**src/rtl/serial_subtractor.sv**
```systemverilog
// serial_subtractor: bit-serial A - B, LSB first, one bit per clock with a registered borrow.
// Ports: clk, rst (async, active-high), start (accepted only in IDLE), A/B (operands sampled on accept),
//        busy (RUN or DONE_S), done (one-cycle result-valid pulse), DIFF (A - B mod 2^WIDTH),
//        BORROW (1 when A < B unsigned), OVF (signed overflow, only with SERIAL_SUBTRACTOR_OVF_EN).
module serial_subtractor #(
    parameter int WIDTH = 8
) (
    input  logic             clk,
    input  logic             rst,
    input  logic             start,
    input  logic [WIDTH-1:0] A,
    input  logic [WIDTH-1:0] B,
    output logic             busy,
    output logic             done,
    output logic [WIDTH-1:0] DIFF,
    output logic             BORROW
`ifdef SERIAL_SUBTRACTOR_OVF_EN
    ,
    output logic             OVF
`endif
);
    localparam int CW = $clog2(WIDTH);
    typedef enum logic [1:0] {IDLE, RUN, DONE_S} state_t;
    state_t state, state_nxt;
    logic [WIDTH-1:0] a_sr, b_sr, r_sr;
    logic [CW-1:0] cnt;
    logic brw, brw_nxt, d, last;
`ifdef SERIAL_SUBTRACTOR_OVF_EN
    logic a_msb, b_msb;
`endif
    always_comb begin
        d         = a_sr[0] ^ b_sr[0] ^ brw;
        brw_nxt   = (~a_sr[0] & b_sr[0]) | (~a_sr[0] & brw) | (b_sr[0] & brw);
        last      = cnt == CW'(WIDTH - 1);
        state_nxt = (state == IDLE) ? (start ? RUN : IDLE) :
                    (state == RUN)  ? (last ? DONE_S : RUN) : IDLE;
        busy      = state != IDLE;
        done      = state == DONE_S;
    end
    always_ff @(posedge clk or posedge rst) begin
        if (rst) state <= IDLE;
        else     state <= state_nxt;
    end
    always_ff @(posedge clk or posedge rst) begin
        if (rst) begin
            a_sr   <= '0;
            b_sr   <= '0;
            r_sr   <= '0;
            brw    <= 1'b0;
            cnt    <= '0;
            DIFF   <= '0;
            BORROW <= 1'b0;
`ifdef SERIAL_SUBTRACTOR_OVF_EN
            a_msb  <= 1'b0;
            b_msb  <= 1'b0;
            OVF    <= 1'b0;
`endif
        end else if (state == IDLE && start) begin
            a_sr   <= A;
            b_sr   <= B;
            brw    <= 1'b0;
            cnt    <= '0;
`ifdef SERIAL_SUBTRACTOR_OVF_EN
            a_msb  <= A[WIDTH-1];
            b_msb  <= B[WIDTH-1];
`endif
        end else if (state == RUN) begin
            a_sr   <= a_sr >> 1;
            b_sr   <= b_sr >> 1;
            r_sr   <= {d, r_sr[WIDTH-1:1]};
            brw    <= brw_nxt;
            cnt    <= cnt + 1'b1;
            // the MSB bit is merged straight into DIFF rather than waiting for r_sr
            if (last) begin
                DIFF   <= {d, r_sr[WIDTH-1:1]};
                BORROW <= brw_nxt;
`ifdef SERIAL_SUBTRACTOR_OVF_EN
                OVF    <= (a_msb != b_msb) && (d != a_msb);
`endif
            end
        end
    end
endmodule

```
**config.mk**
```make
export PLATFORM = ihp-sg13g2
export DESIGN_NAME = serial_subtractor
export DESIGN_NICKNAME = d
export VERILOG_FILES = /design/src/rtl/serial_subtractor.sv
export SDC_FILE = /design/constraint.sdc
export NUM_CORES = 1
export LEC_CHECK = 0
export BUFFER_PORTS_ARGS = -buffer_cell sg13g2_buf_2
export CORE_MARGIN = 24
export CORE_UTILIZATION = 45
export CTS_CLUSTER_SIZE = 5
export DETAILED_ROUTE_END_ITERATION = 8
export PLACE_DENSITY_LB_ADDON = 0.05
export RECOVER_POWER = 100
export SYNTH_ARGS = -nofsm -noshare
export SYNTH_HDL_FRONTEND = slang
export SYNTH_SLANG_ARGS = --single-unit
export TNS_END_PERCENT = 20
```
**constraint.sdc**
```tcl
create_clock -name clk -period 1.5 [get_ports clk]
set_clock_uncertainty 0.2 [all_clocks]
set_input_delay 0.3 -clock clk [delete_from_list [all_inputs] [get_ports clk]]
set_output_delay 0.3 -clock clk [all_outputs]
set_load 0.05 [all_outputs]
```
# After elaboration in Yosys (flattened, before gate mapping)

Cells that the tools add are included.
Widths: inputs -> output; s select.

Register bits after elaboration: 39
Word-level logic and storage cells: 39
Output and inout port bits: 11
Bits of input ports: 19

Reductions and logical operators: 6
Equal/unequal tests: 3
Bitwise logic cells: 9
Add/sub/neg operators: 1
Multiplexer cells: 12

Operators with widths:

| kind                | count |
|---|---|
| $mux 8              | 4 |
| $mux 2              | 3 |
| $mux 3              | 2 |
| $reduce_bool 2->1   | 2 |
| $add 3x1->3 const B | 1 |
| $and 1x1->1         | 3 |
| $eq 3x3->1 const B  | 1 |
| $mux 1              | 3 |
| $reduce_and 3->1    | 1 |
| $eq 2x1->1 const B  | 1 |
| $eq 2x2->1 const B  | 1 |
| $logic_not 2->1     | 1 |
| $not 1->1           | 2 |
| $or 1x1->1          | 2 |
| $reduce_and 2->1    | 1 |
| $xor 1x1->1         | 2 |
| $logic_and 1x1->1   | 1 |

# Depth between registers and ports, before layout

Gate-level depths: netlist of run 1.

Depth in word-level cells: 6
Gate-level depth with buffers: 6
Depth with buffers taken out: 4

# Least setup slack after synthesis of run 1

OpenSTA, ideal clock, no wires.

Path kind: register to output
Start: register state[0]
End: output done
Arrival time: 0.722 ns
Slack: 0.278 ns
Stages on the path, launching flop included: 4
Path through: dfrbpq_1 -> buf_8 -> buf_1 -> nor2_1

Cells in the longest elaborated chain, start to end: 1

RTL lines:

| item                   | RTL line | source |
|---|---|---|
| start, declared        | 24       | `state_t state, state_nxt;` |
| start signal, assigned | 42       | `else state <= state_nxt;` |
| $eq 2x2->1             | 38       | `done = state == DONE_S;` |
| end, declared          | 14       | `output logic done,` |

Every way passes these cells.

# Worst setup path in the final report of run 1

Start: register state[1]
End: output busy

Cells in the longest elaborated chain, start to end: 1

RTL lines:

| item              | RTL line | source |
|---|---|---|
| $reduce_bool 2->1 | 37       | `busy = state != IDLE;` |
| end, declared     | 13       | `output logic busy,` |

Every way passes these cells.

==> results of run 1 <==
## final cells by class
cell class | count | area share (%)
inverters | 6 | 0.955
repair buffers | 47 | 11.0
multi-input cells | 90 | 29.4
clock buffers | 9 | 3.82
clock inverters | 2 | 0.318
flip-flops and latches | 38 | 54.5
## how the worst min path moves through the flow
stage	cells after the start	slack (ps)	startpoint	endpoint
2_1_floorplan	2	60	b_sr[1]	b_sr[1]
3_3_place_gp	2	80	b_sr[4]	b_sr[4]
3_5_place_dp	2	80	a_sr[1]	a_sr[1]
4_1_cts	3	70	A[5]	a_sr[5]
5_1_grt	3	60	B[1]	b_sr[1]
6_report	3	80	B[1]	b_sr[1]
## sequential cells by signal, summed over array words and instances (netlist names)
| name | cells |
|---|---|
| r_sr | 7 |
| b_sr | 8 |
| BORROW | 1 |
| state | 2 |
| DIFF | 8 |
| brw | 1 |
| cnt | 3 |
| a_sr | 8 |
## routing by layer
metal / wire, um / up-vias
Metal5: 0 / -
Metal4: 0 / 0
Metal3: 2450 / 0
Metal2: 2730 / 521
Metal1: - / 633
## placed cells by master (no fill, tap or decap)
master	instances
nor2b_1	3
buf_1	27
and2_1	2
a21o_1	1
nor2_1	6
mux2_1	19
xnor2_1	2
and4_1	1
nand4_1	1
dfrbpq_1	38
inv_1	8
buf_2	20
o21ai_1	17
buf_4	9
a22oi_1	19
nand2_1	16
or2_1	1
a21oi_1	2
## per-stage QoR
| stage | hold WS [ps] | instances | area (um^2) | utilization [%] |
|---|---|---|---|---|
| global route | 61.2 | 192 | 3420 | 52.8 |
| CTS | 68.1 | 192 | 3460 | 53.4 |
| finish | 80.8 | 192 | 3420 | 52.8 |
| global placement | 75.3 | 181 | 3320 | 51.3 |
| floorplan | 63.0 | 144 | 3030 | - |
| detailed placement | 77.7 | 181 | 3320 | 51.3 |
## logic make-up (layout without fill, tap and decap cells)
kind of cell	after synthesis	after routing
flops	38	38
simple gates	30	30
xor+xnor	2	2
compound gates	39	39
mux	19	19
buf+inv	16	64
## power by group
| group | total (uW) | switching (uW) | internal, uW |
|---|---|---|---|
| registers | 2170 | 188 | 1980 |
| logic | 982 | 549 | 433 |
| clock network | 450 | 226 | 224 |
## critical path: stages (launching register included)
cell,delay (ps)
dfrbpq_1,210
buf_1,180
or2_1,120
buf_2,140
==> results.md, run 1 <==
* RSZ-0062 raised after global routing: false
* Global placement routability congestion at 0.473
* PD cells at 1050 nW/um^2
* Metal4 Resource Use GR at 0%
* CP Max Fanout at 8
* Die area at 16900 um^2
* Pleak at 0.206 uW
* Clk buf depth at 2
* Simple-gate share of the synthesized area at 8.03%
* Mux cell area share after synthesis at 11.4%
* Global route total overflow at 0
* Crit path to: busy
* Count leader, synth: dfrbpq_1
* Worst r2r src: state[0]
* #FFs+latches synth at 38
* Initial antenna violation count at 0
* Area of the core at 6480 um^2
* Final setup vio count at 0
* DR pass1 iterations at 4
* Sequential area share after synthesis at 61.5%
* Post-CTS Setup Inserts at 0
* Most used routing layer in global routing: Metal2
* TritonCTS buffer count at 9
* CTS H-tree lvls at 3
* Pre-CTS WS at 260 ps
* R2r setup slk at 130 ps
* Netlist cell types at 19
* Main area contributors after synthesis: dfrbpq_1 (61%), mux2_1 (11%), a22oi_1 (6.8%)
* Cell count of the worst reg-to-reg path at 4
* Final wirelength at 5.18 mm
* Area delta synth->final at 12.9%
* Count of pins over their slew limit at 0
* Gr usage total at 4.57%
* Post-synthesis compound-gate area fraction at 12.9%
* Worst R2R End: DIFF[1]
* Post-synth top area cell: dfrbpq_1
* Final Hold Viols at 0
* Post-Syn Instances at 144
* Clk slew on worst S/H paths at 40 ps
* PortBufs at 29
* CTS Root Cell: buf_4
* Fin crit share at 92.0%
* First-pass GRT wire length at 8.53 mm
* FP Rows at 21
* Setup Crit Path Kind: reg -> out
* Synth warnings at 1
* GR Metal2 Demand/Resource at 11.0%
* Die X at 130 um
* Multi-input logic area at 1010 um^2
* Reg area at 1860 um^2
* Clock Sink Count at 38
* DP HPWL at 3.94 mm
* Post-CTS sizing at 0
* Pin count of the biggest net entering global routing at 9
* Tap Cells at 0
* Synth Area per Inst at 21.0 um^2
* Crit end category: output port
* Share of cells above drive strength 1 at 15.1%
* Starting density of the core at 46.8%
* I/O pins at 30
* Overall via count from detail_route at 1154
* Largest family of logic cells by synthesized area: compound AO/OA/AOI/OAI gates
* Status: completed
* Max-fanout violation count at 0
* Post-synth top area share at 61.5%
* Rel. slew slack at 91.0%
* HP Class: in -> reg
* Xor and xnor area share after synthesis at 0.959%
* Residual antenna-violating net count after detailed routing at 0
* Syn Nets at 163
* # DRC at 0
* CTS tree: done
* Metal3 GRT Util at 7.64%
* Total Power at 3600 uW
* Worst Max-Slew Pin Slew at 227 ps
* Top post-synthesis cells by count: dfrbpq_1 (38), a22oi_1 (19), mux2_1 (19), o21ai_1 (17), nand2_1 (16)
* TNS Setup at 0 ps
* N_diodes at 0
* Arr. time, crit path at 880 ps
* Cts hold-fix bufs at 0
* Max cap viols at 0
* Startpoint types: flip-flop
* Clock Latency Late Sink at 220 ps
* Chip Height at 130 um
* Dominant synthesized flop cell: dfrbpq_1
* Filler Cells Inserted at 377
* DR WL/cell at 27.0 um
* DR vias/cell at 6.01
* Synthesized cell area at 3030 um^2
* Max Fclk at 725 MHz
* Initial drt markers at 54
* Number of global-route vias before repair at 1300
* Final WS setup at 120 ps
* Min Tclk post-route at 1380 ps
* Crit. Startpoint: state[1]
* Nets@finish at 211
* VDD IR max at 0.00428 V
* Worst EP required at 1000 ps
No activity file was read; power rests on OpenSTA's default activity.
==> inputs of run 2 (changes only) <==
==> constraint.sdc (replaced) <==
create_clock -name clk -period 1.6 [get_ports clk]
set_clock_uncertainty 0.2 [all_clocks]
set_input_delay 0.32 -clock clk [delete_from_list [all_inputs] [get_ports clk]]
set_output_delay 0.32 -clock clk [all_outputs]
set_load 0.05 [all_outputs]
==> run 2 against run 1 <==
  * First-iteration DRC count down 19%
  * Cell count stayed put
  * Critical path depth stayed put
  * Via count is 0.43% lower
  * Combinational power down 7.0%
  * Non-clock buffer count unchanged
  * Count of clock-buffer cells in the layout unchanged
  * Sequential power down 6%
  * Worst setup slack better by 46 ps
  * Cell area is the same
  * Global-route usage shrank 0.20 points
  * Clock power fell by 7.1%
  * Largest cell class unchanged
  * Largest power group unchanged
==> results.md, run 2 (synthesis results as in run 1) <==
* Global placement routability congestion at 0.468 (-1.2%)
* Number of global-route vias before repair at 1302 (+0.15%)
* TNS Setup at 0 ps (unchanged)
* Arr. time, crit path at 910 ps (+30 ps)
* Clock Sink Count at 38 (unchanged)
* CTS H-tree lvls at 3 (unchanged)
* Final wirelength at 5.03 mm (-2.9%)
* Worst hold slack at 86.9 ps (+6.06 ps)
* CP Max Fanout at 8 (unchanged)
* Clk slew on worst S/H paths at 40 ps (about the same)
* VDD IR max at 0.0106 V (+150%)
* Worst hold path stage count at 2 (-1)
* Final setup vio count at 0 (unchanged)
* RSZ-0062 raised after global routing: false
* DR pass1 iterations at 4 (unchanged)
* Die area at 16900 um^2 (unchanged)
* Chip Height at 130 um (unchanged)
* Overall via count from detail_route at 1149 (-0.43%)
* Global route total overflow at 0 (unchanged)
* Post-CTS sizing at 0 (unchanged)
* Reg area at 1860 um^2 (unchanged)
* N_diodes at 0 (unchanged)
* I/O pins at 30 (unchanged)
* Max Fclk at 697 MHz
* Crit end category: output port
* Final Hold Viols at 0 (unchanged)
* Area delta synth->final at 12.9% (unchanged)
* Startpoint types: flip-flop
* Max cap viols at 0 (unchanged)
* Multi-input logic area at 1010 um^2 (unchanged)
* TritonCTS buffer count at 9 (unchanged)
* DR vias/cell at 5.98 (-0.43%)
* Nets@finish at 211 (unchanged)
* Commonest non-fill, non-tap cell in the layout: dfrbpq_1
* Clock Latency Late Sink at 230 ps (about the same)
* Fin crit share at 89.6%
* CTS tree: done
* DP HPWL at 3.91 mm (-0.81%)
* Die X at 130 um (unchanged)
* CTS Root Cell: buf_4
* Share of cells above drive strength 1 at 15.1% (unchanged)
* Pleak at 0.206 uW (about the same)
* Count of pins over their slew limit at 0 (unchanged)
* FP Rows at 21 (unchanged)
* Biggest regs: DIFF (8), a_sr (8), b_sr (8)
* Cts hold-fix bufs at 0 (unchanged)
* Worst EP required at 1080 ps (+80 ps)
* Clk buf depth at 2 (unchanged)
* Rel. slew slack at 89.5% (-1.5 points)
* Pin count of the biggest net entering global routing at 9 (unchanged)
* Status: completed
* Min Tclk post-route at 1430 ps
* Cell count of the worst reg-to-reg path at 4 (unchanged)
* Fin area at 3420 um^2 (unchanged)
* Initial drt markers at 44 (-19%)
* Routed wl Metal3 at 2.35 mm (-4.1%)
* Setup Crit Path Kind: reg -> out
* Placed cell areas at 3300 um^2 (-0.55%)
* Worst Max-Slew Pin Slew at 264 ps (+37.2 ps)
* Residual antenna-violating net count after detailed routing at 0 (unchanged)
* Filler Cells Inserted at 376 (-0.27%)
* Most used routing layer in global routing: Metal2
* Starting density of the core at 46.8% (unchanged)
* GR Metal2 Demand/Resource at 10.9% (-0.080 points)
* Commonest non-fill, non-tap cells in the layout: dfrbpq_1 (38), buf_1 (27), buf_2 (20)
* Metal3 GRT Util at 7.01% (-0.64 points)
* Max-fanout violation count at 0 (unchanged)
* Metal4 WL at 20 um (+20 um)
* Initial antenna violation count at 0 (unchanged)
* First-pass GRT wire length at 8.24 mm (-3.5%)
* # DRC at 0 (unchanged)
* PortBufs at 29 (unchanged)
* Metal2 wire length at 2.66 mm (-2.6%)
* Tap Cells at 0 (unchanged)
* HP Class: reg -> reg
* Metal4 Resource Use GR at 0% (unchanged)
* Area of the core at 6480 um^2 (unchanged)
* DR WL/cell at 26.2 um (-2.9%)
* Gr usage total at 4.38% (-0.20 points)
* Post-CTS Setup Inserts at 0 (unchanged)
* PD cells at 984 nW/um^2 (-6.6%)
[run 2: cell counts in the layout (fill, tap and decap cells not counted)]
No cell type changed its count.
[run 2: per-layer routing]
layer	part of all wire, %	vias to the layer above
Metal1	-	634
Metal2	53	509
Metal5	0	-
Metal3	47	6
Metal4	0.40	0
[run 2: where the power goes]
part | switching (uW) | internal, uW
Combinational | 509 | 404
Sequential | 175 | 1860
Clock | 209 | 210
[run 2: path summary, 6_finish.rpt]
kind / start / slack (ps) / endpoint
setup / recovery: state[0] / 170 / busy
hold / removal: a_sr[5] / 90 / a_sr[5]
setup reg to reg: state[0] / 170 / DIFF[1]
hold reg to reg: a_sr[5] / 90 / a_sr[5]
max in group asynchronous: rst / 640 / DIFF[1]
min in group asynchronous: rst / 200 / r_sr[5]
[run 2: cell type report]
cell class | instances | share of cell area (%)
clock inverter | 2 | 0.318
clock buffer | 9 | 3.82
timing repair buffer | 47 | 11.0
inverter | 6 | 0.955
sequential | 38 | 54.5
multi-input combinational | 90 | 29.4
[run 2: critical path, cell delays in order (launching register included)]
cell      delay [ps]
dfrbpq_1         240
buf_1            190
or2_1            120
buf_2            140
[run 2: per-stage QoR]
| stage | setup slack (ps) | cells | util, % | total power (uW) |
|---|---|---|---|---|
| finish | 166 | 192 | 52.8 | 3370 |
| CTS | 192 | 192 | 53.2 | 3440 |
| floorplan | 211 | 144 | - | 2790 |
| detailed placement | 211 | 181 | 51.0 | 3020 |
| global placement | 249 | 181 | 51.0 | 3000 |
| global route | 65.7 | 192 | 52.8 | 3560 |
==> inputs of run 3 (changes only) <==
==> constraint.sdc (replaced) <==
create_clock -name clk -period 1.18 [get_ports clk]
set_clock_uncertainty 0.2 [all_clocks]
set_input_delay 0.236 -clock clk [delete_from_list [all_inputs] [get_ports clk]]
set_output_delay 0.236 -clock clk [all_outputs]
set_load 0.05 [all_outputs]
==> run 3 against run 2 <==
  * Non-clock buffer count increased by 11
  * Combinational power increased by 51%
  * Global-route usage is 0.070 points higher
  * Sequential cell count unchanged
  * Cell area grew 5.4%
  * Clock power up 36%
  * First-iteration DRC count is 68% higher
  * Count of clock-buffer cells in the layout unchanged
  * Power grew 40%
  * Register-to-register slack worse by 150 ps
  * Cell count increased by 5.7%
  * Via count grew 4.2%
  * Critical path type is now reg -> reg
==> results.md, run 3 (synthesis results as in run 1) <==
* Max Fclk at 856 MHz
* First-pass GRT wire length at 8.27 mm (+0.35%)
* HP Class: in -> reg
* Clock Latency Late Sink at 230 ps (about the same)
* Worst R2R End: BORROW
* Final Hold Viols at 0 (unchanged)
* CP Max Fanout at 5 (-3)
* N_diodes at 0 (unchanged)
* Sw power at 1240 uW (+38%)
* Share of cells above drive strength 1 at 24.1% (+9.0 points)
* CTS tree: done
* Crit end category: flip-flop
* Max-fanout violation count at 0 (unchanged)
* Count of pins over their slew limit at 0 (unchanged)
* Status: completed
* Min Tclk post-route at 1170 ps
* Max cap viols at 0 (unchanged)
* Commonest non-fill, non-tap cells in the layout: dfrbpq_1 (37), buf_2 (31), buf_1 (21)
* Pin count of the biggest net entering global routing at 9 (unchanged)
* Rel. slew slack at 91.8% (+2.3 points)
* Combinational Power Share at 29.3% (+2.2 points)
* PD cells at 1310 nW/um^2 (+33%)
* Commonest non-fill, non-tap cell in the layout: dfrbpq_1
* CTS Root Cell: buf_4
* Die area at 16900 um^2 (unchanged)
* Crit. Startpoint: state[1]
* Total Power at 4700 uW (+40%)
* Initial drt markers at 74 (+68%)
* Final wirelength at 5.21 mm (+3.6%)
* I/O pins at 30 (unchanged)
* Int Power at 3470 uW (+40%)
* Biggest regs: DIFF (8), a_sr (8), b_sr (8)
* Gr usage total at 4.45% (+0.070 points)
* PortBufs at 29 (unchanged)
* Worst hold path stage count at 3 (+1)
* Number of global-route vias before repair at 1260 (-3.2%)
* # DRC at 0 (unchanged)
* DR pass1 iterations at 4 (unchanged)
* CTS H-tree lvls at 3 (unchanged)
* Layout Cells excl Fill at 203 (+5.7%)
* Clk buf depth at 2 (unchanged)
* R2r setup slk at 10 ps (-150 ps)
* RSZ-0062 raised after global routing: true
* Worst Max-Slew Pin Slew at 205 ps (-58.6 ps)
* Pleak at 0.200 uW (-3.0%)
* Crit path to: BORROW
* Starting density of the core at 46.8% (unchanged)
* Global route total overflow at 0 (unchanged)
* Residual antenna-violating net count after detailed routing at 0 (unchanged)
* Fin crit share at 99.0%
* Final setup vio count at 0 (unchanged)
* Crit path cell chain: buf_1, nor2b_2, and4_1, buf_1, mux2_1
* Clk slew on worst S/H paths at 40 ps (about the same)
* Worst EP required at 1090 ps (about the same)
* Tap Cells at 0 (unchanged)
* Clock Sink Count at 38 (unchanged)
* Chip Height at 130 um (unchanged)
* VDD IR max at 0.00518 V (-51%)
* Nets@finish at 222 (+5.2%)
* DR vias/cell at 5.90 (-1.5%)
* Arr. time, crit path at 1080 ps (+170 ps)
* Dpl cells at 187 (+3.3%)
* Sw frac at 26.3% (-0.24 points)
* Area delta synth->final at 18.9%
* Die X at 130 um (unchanged)
* Startpoint types: flip-flop
* DR WL/cell at 25.7 um (-2.0%)
* Sequential Power Share at 58.6% (-1.8 points)
* DP HPWL at 3.97 mm (+1.7%)
* Area of the core at 6480 um^2 (unchanged)
* Overall via count from detail_route at 1197 (+4.2%)
* Initial antenna violation count at 0 (unchanged)
* Largest incremental delay on the critical path at 210 ps (-30 ps)
* Slowest-stage cell, CP: dfrbpq_2
* Cell mode on critical path: buf_1
* Cell count of the worst reg-to-reg path at 5 (+1)
* Finished Core Util at 55.6% (+2.8 points)
* TritonCTS buffer count at 9 (unchanged)
* Setup Crit Path Kind: reg -> reg
* Clock power frac at 12.1% (-0.3 points)
* FP Rows at 21 (unchanged)
* Worst r2r src: state[1]
* Global placement routability congestion at 0.467 (-0.15%)
run 3: changes by cell type in the layout (fill, tap and decap cells not counted), sizes merged:
cell / previous run / this run
buf: 56 / 66
dlygate4sd3: 0 / 1
run 3: power groups by stage:
stage | clock, uW | sequential, uW | combinational, uW
global route | 633 | 2820 | 1500
finish | 569 | 2750 | 1380
global placement | 0 | 2770 | 1330
floorplan | 0 | 2950 | 829
detailed placement | 0 | 2780 | 1340
CTS | 582 | 2760 | 1390
run 3: metrics by stage:
step / setup TNS [ps] / worst slack [ps] / area [um^2] / hold slack (ps)
final: 0 / 11.8 / 3600 / 18.0
after global routing: -415 / -44.7 / 3600 / 5.36
after CTS: -15.6 / -8.23 / 3650 / 7.94
after detailed placement: 0 / 30.3 / 3440 / 79.4
after global placement: 0 / 24.4 / 3440 / 75.1
after floorplan: -26.8 / -2.98 / 3030 / 63.0
run 3: worst min path at each step:
stage / start / to
after global routing: B[1] / b_sr[1]
final: A[0] / a_sr[0]
after CTS: B[1] / b_sr[1]
after detailed placement: a_sr[5] / a_sr[5]
after global placement: a_sr[5] / a_sr[5]
after floorplan: b_sr[1] / b_sr[1]
run 3: layout make-up:
| class | count | area (um^2) |
|---|---|---|
| Clock buffer | 9 | 131 |
| Clock inverter | 2 | 10.9 |
| Fill cell | 363 | 2880 |
| Inverter | 6 | 34.5 |
| Multi-Input combinational cell | 90 | 1010 |
| Sequential cell | 38 | 1860 |
| Timing Repair Buffer | 58 | 550 |
run 3: worst max-delay path: cells and delay by family, from the launching register on:
kind,cells,cell delay [ps]
multiplexers,1,180
flip-flops,1,210
AND/OR/NAND/NOR,2,240
buffers and inverters,2,220
run 3: timing repair:
item | in CTS | in global routing
endpoints found under the setup margin | 2 | 10
gates cloned | 0 | 0
resized for setup | 9 | 3
setup buffers | 2 | 2
hold buffers | 0 | 1
pin swaps | 0 | 1
hold endpoints to repair | 0 | 1
run 3: layer usage:
layer | global-route usage [%] | vias up | wire length, um | part of all wire, %
Metal1 | - | 660 | - | -
Metal2 | 11.0 | 527 | 2800 | 54
Metal3 | 7.17 | 10 | 2370 | 45
Metal4 | 0 | 0 | 44 | 0.84
Metal5 | 0 | - | 0 | 0
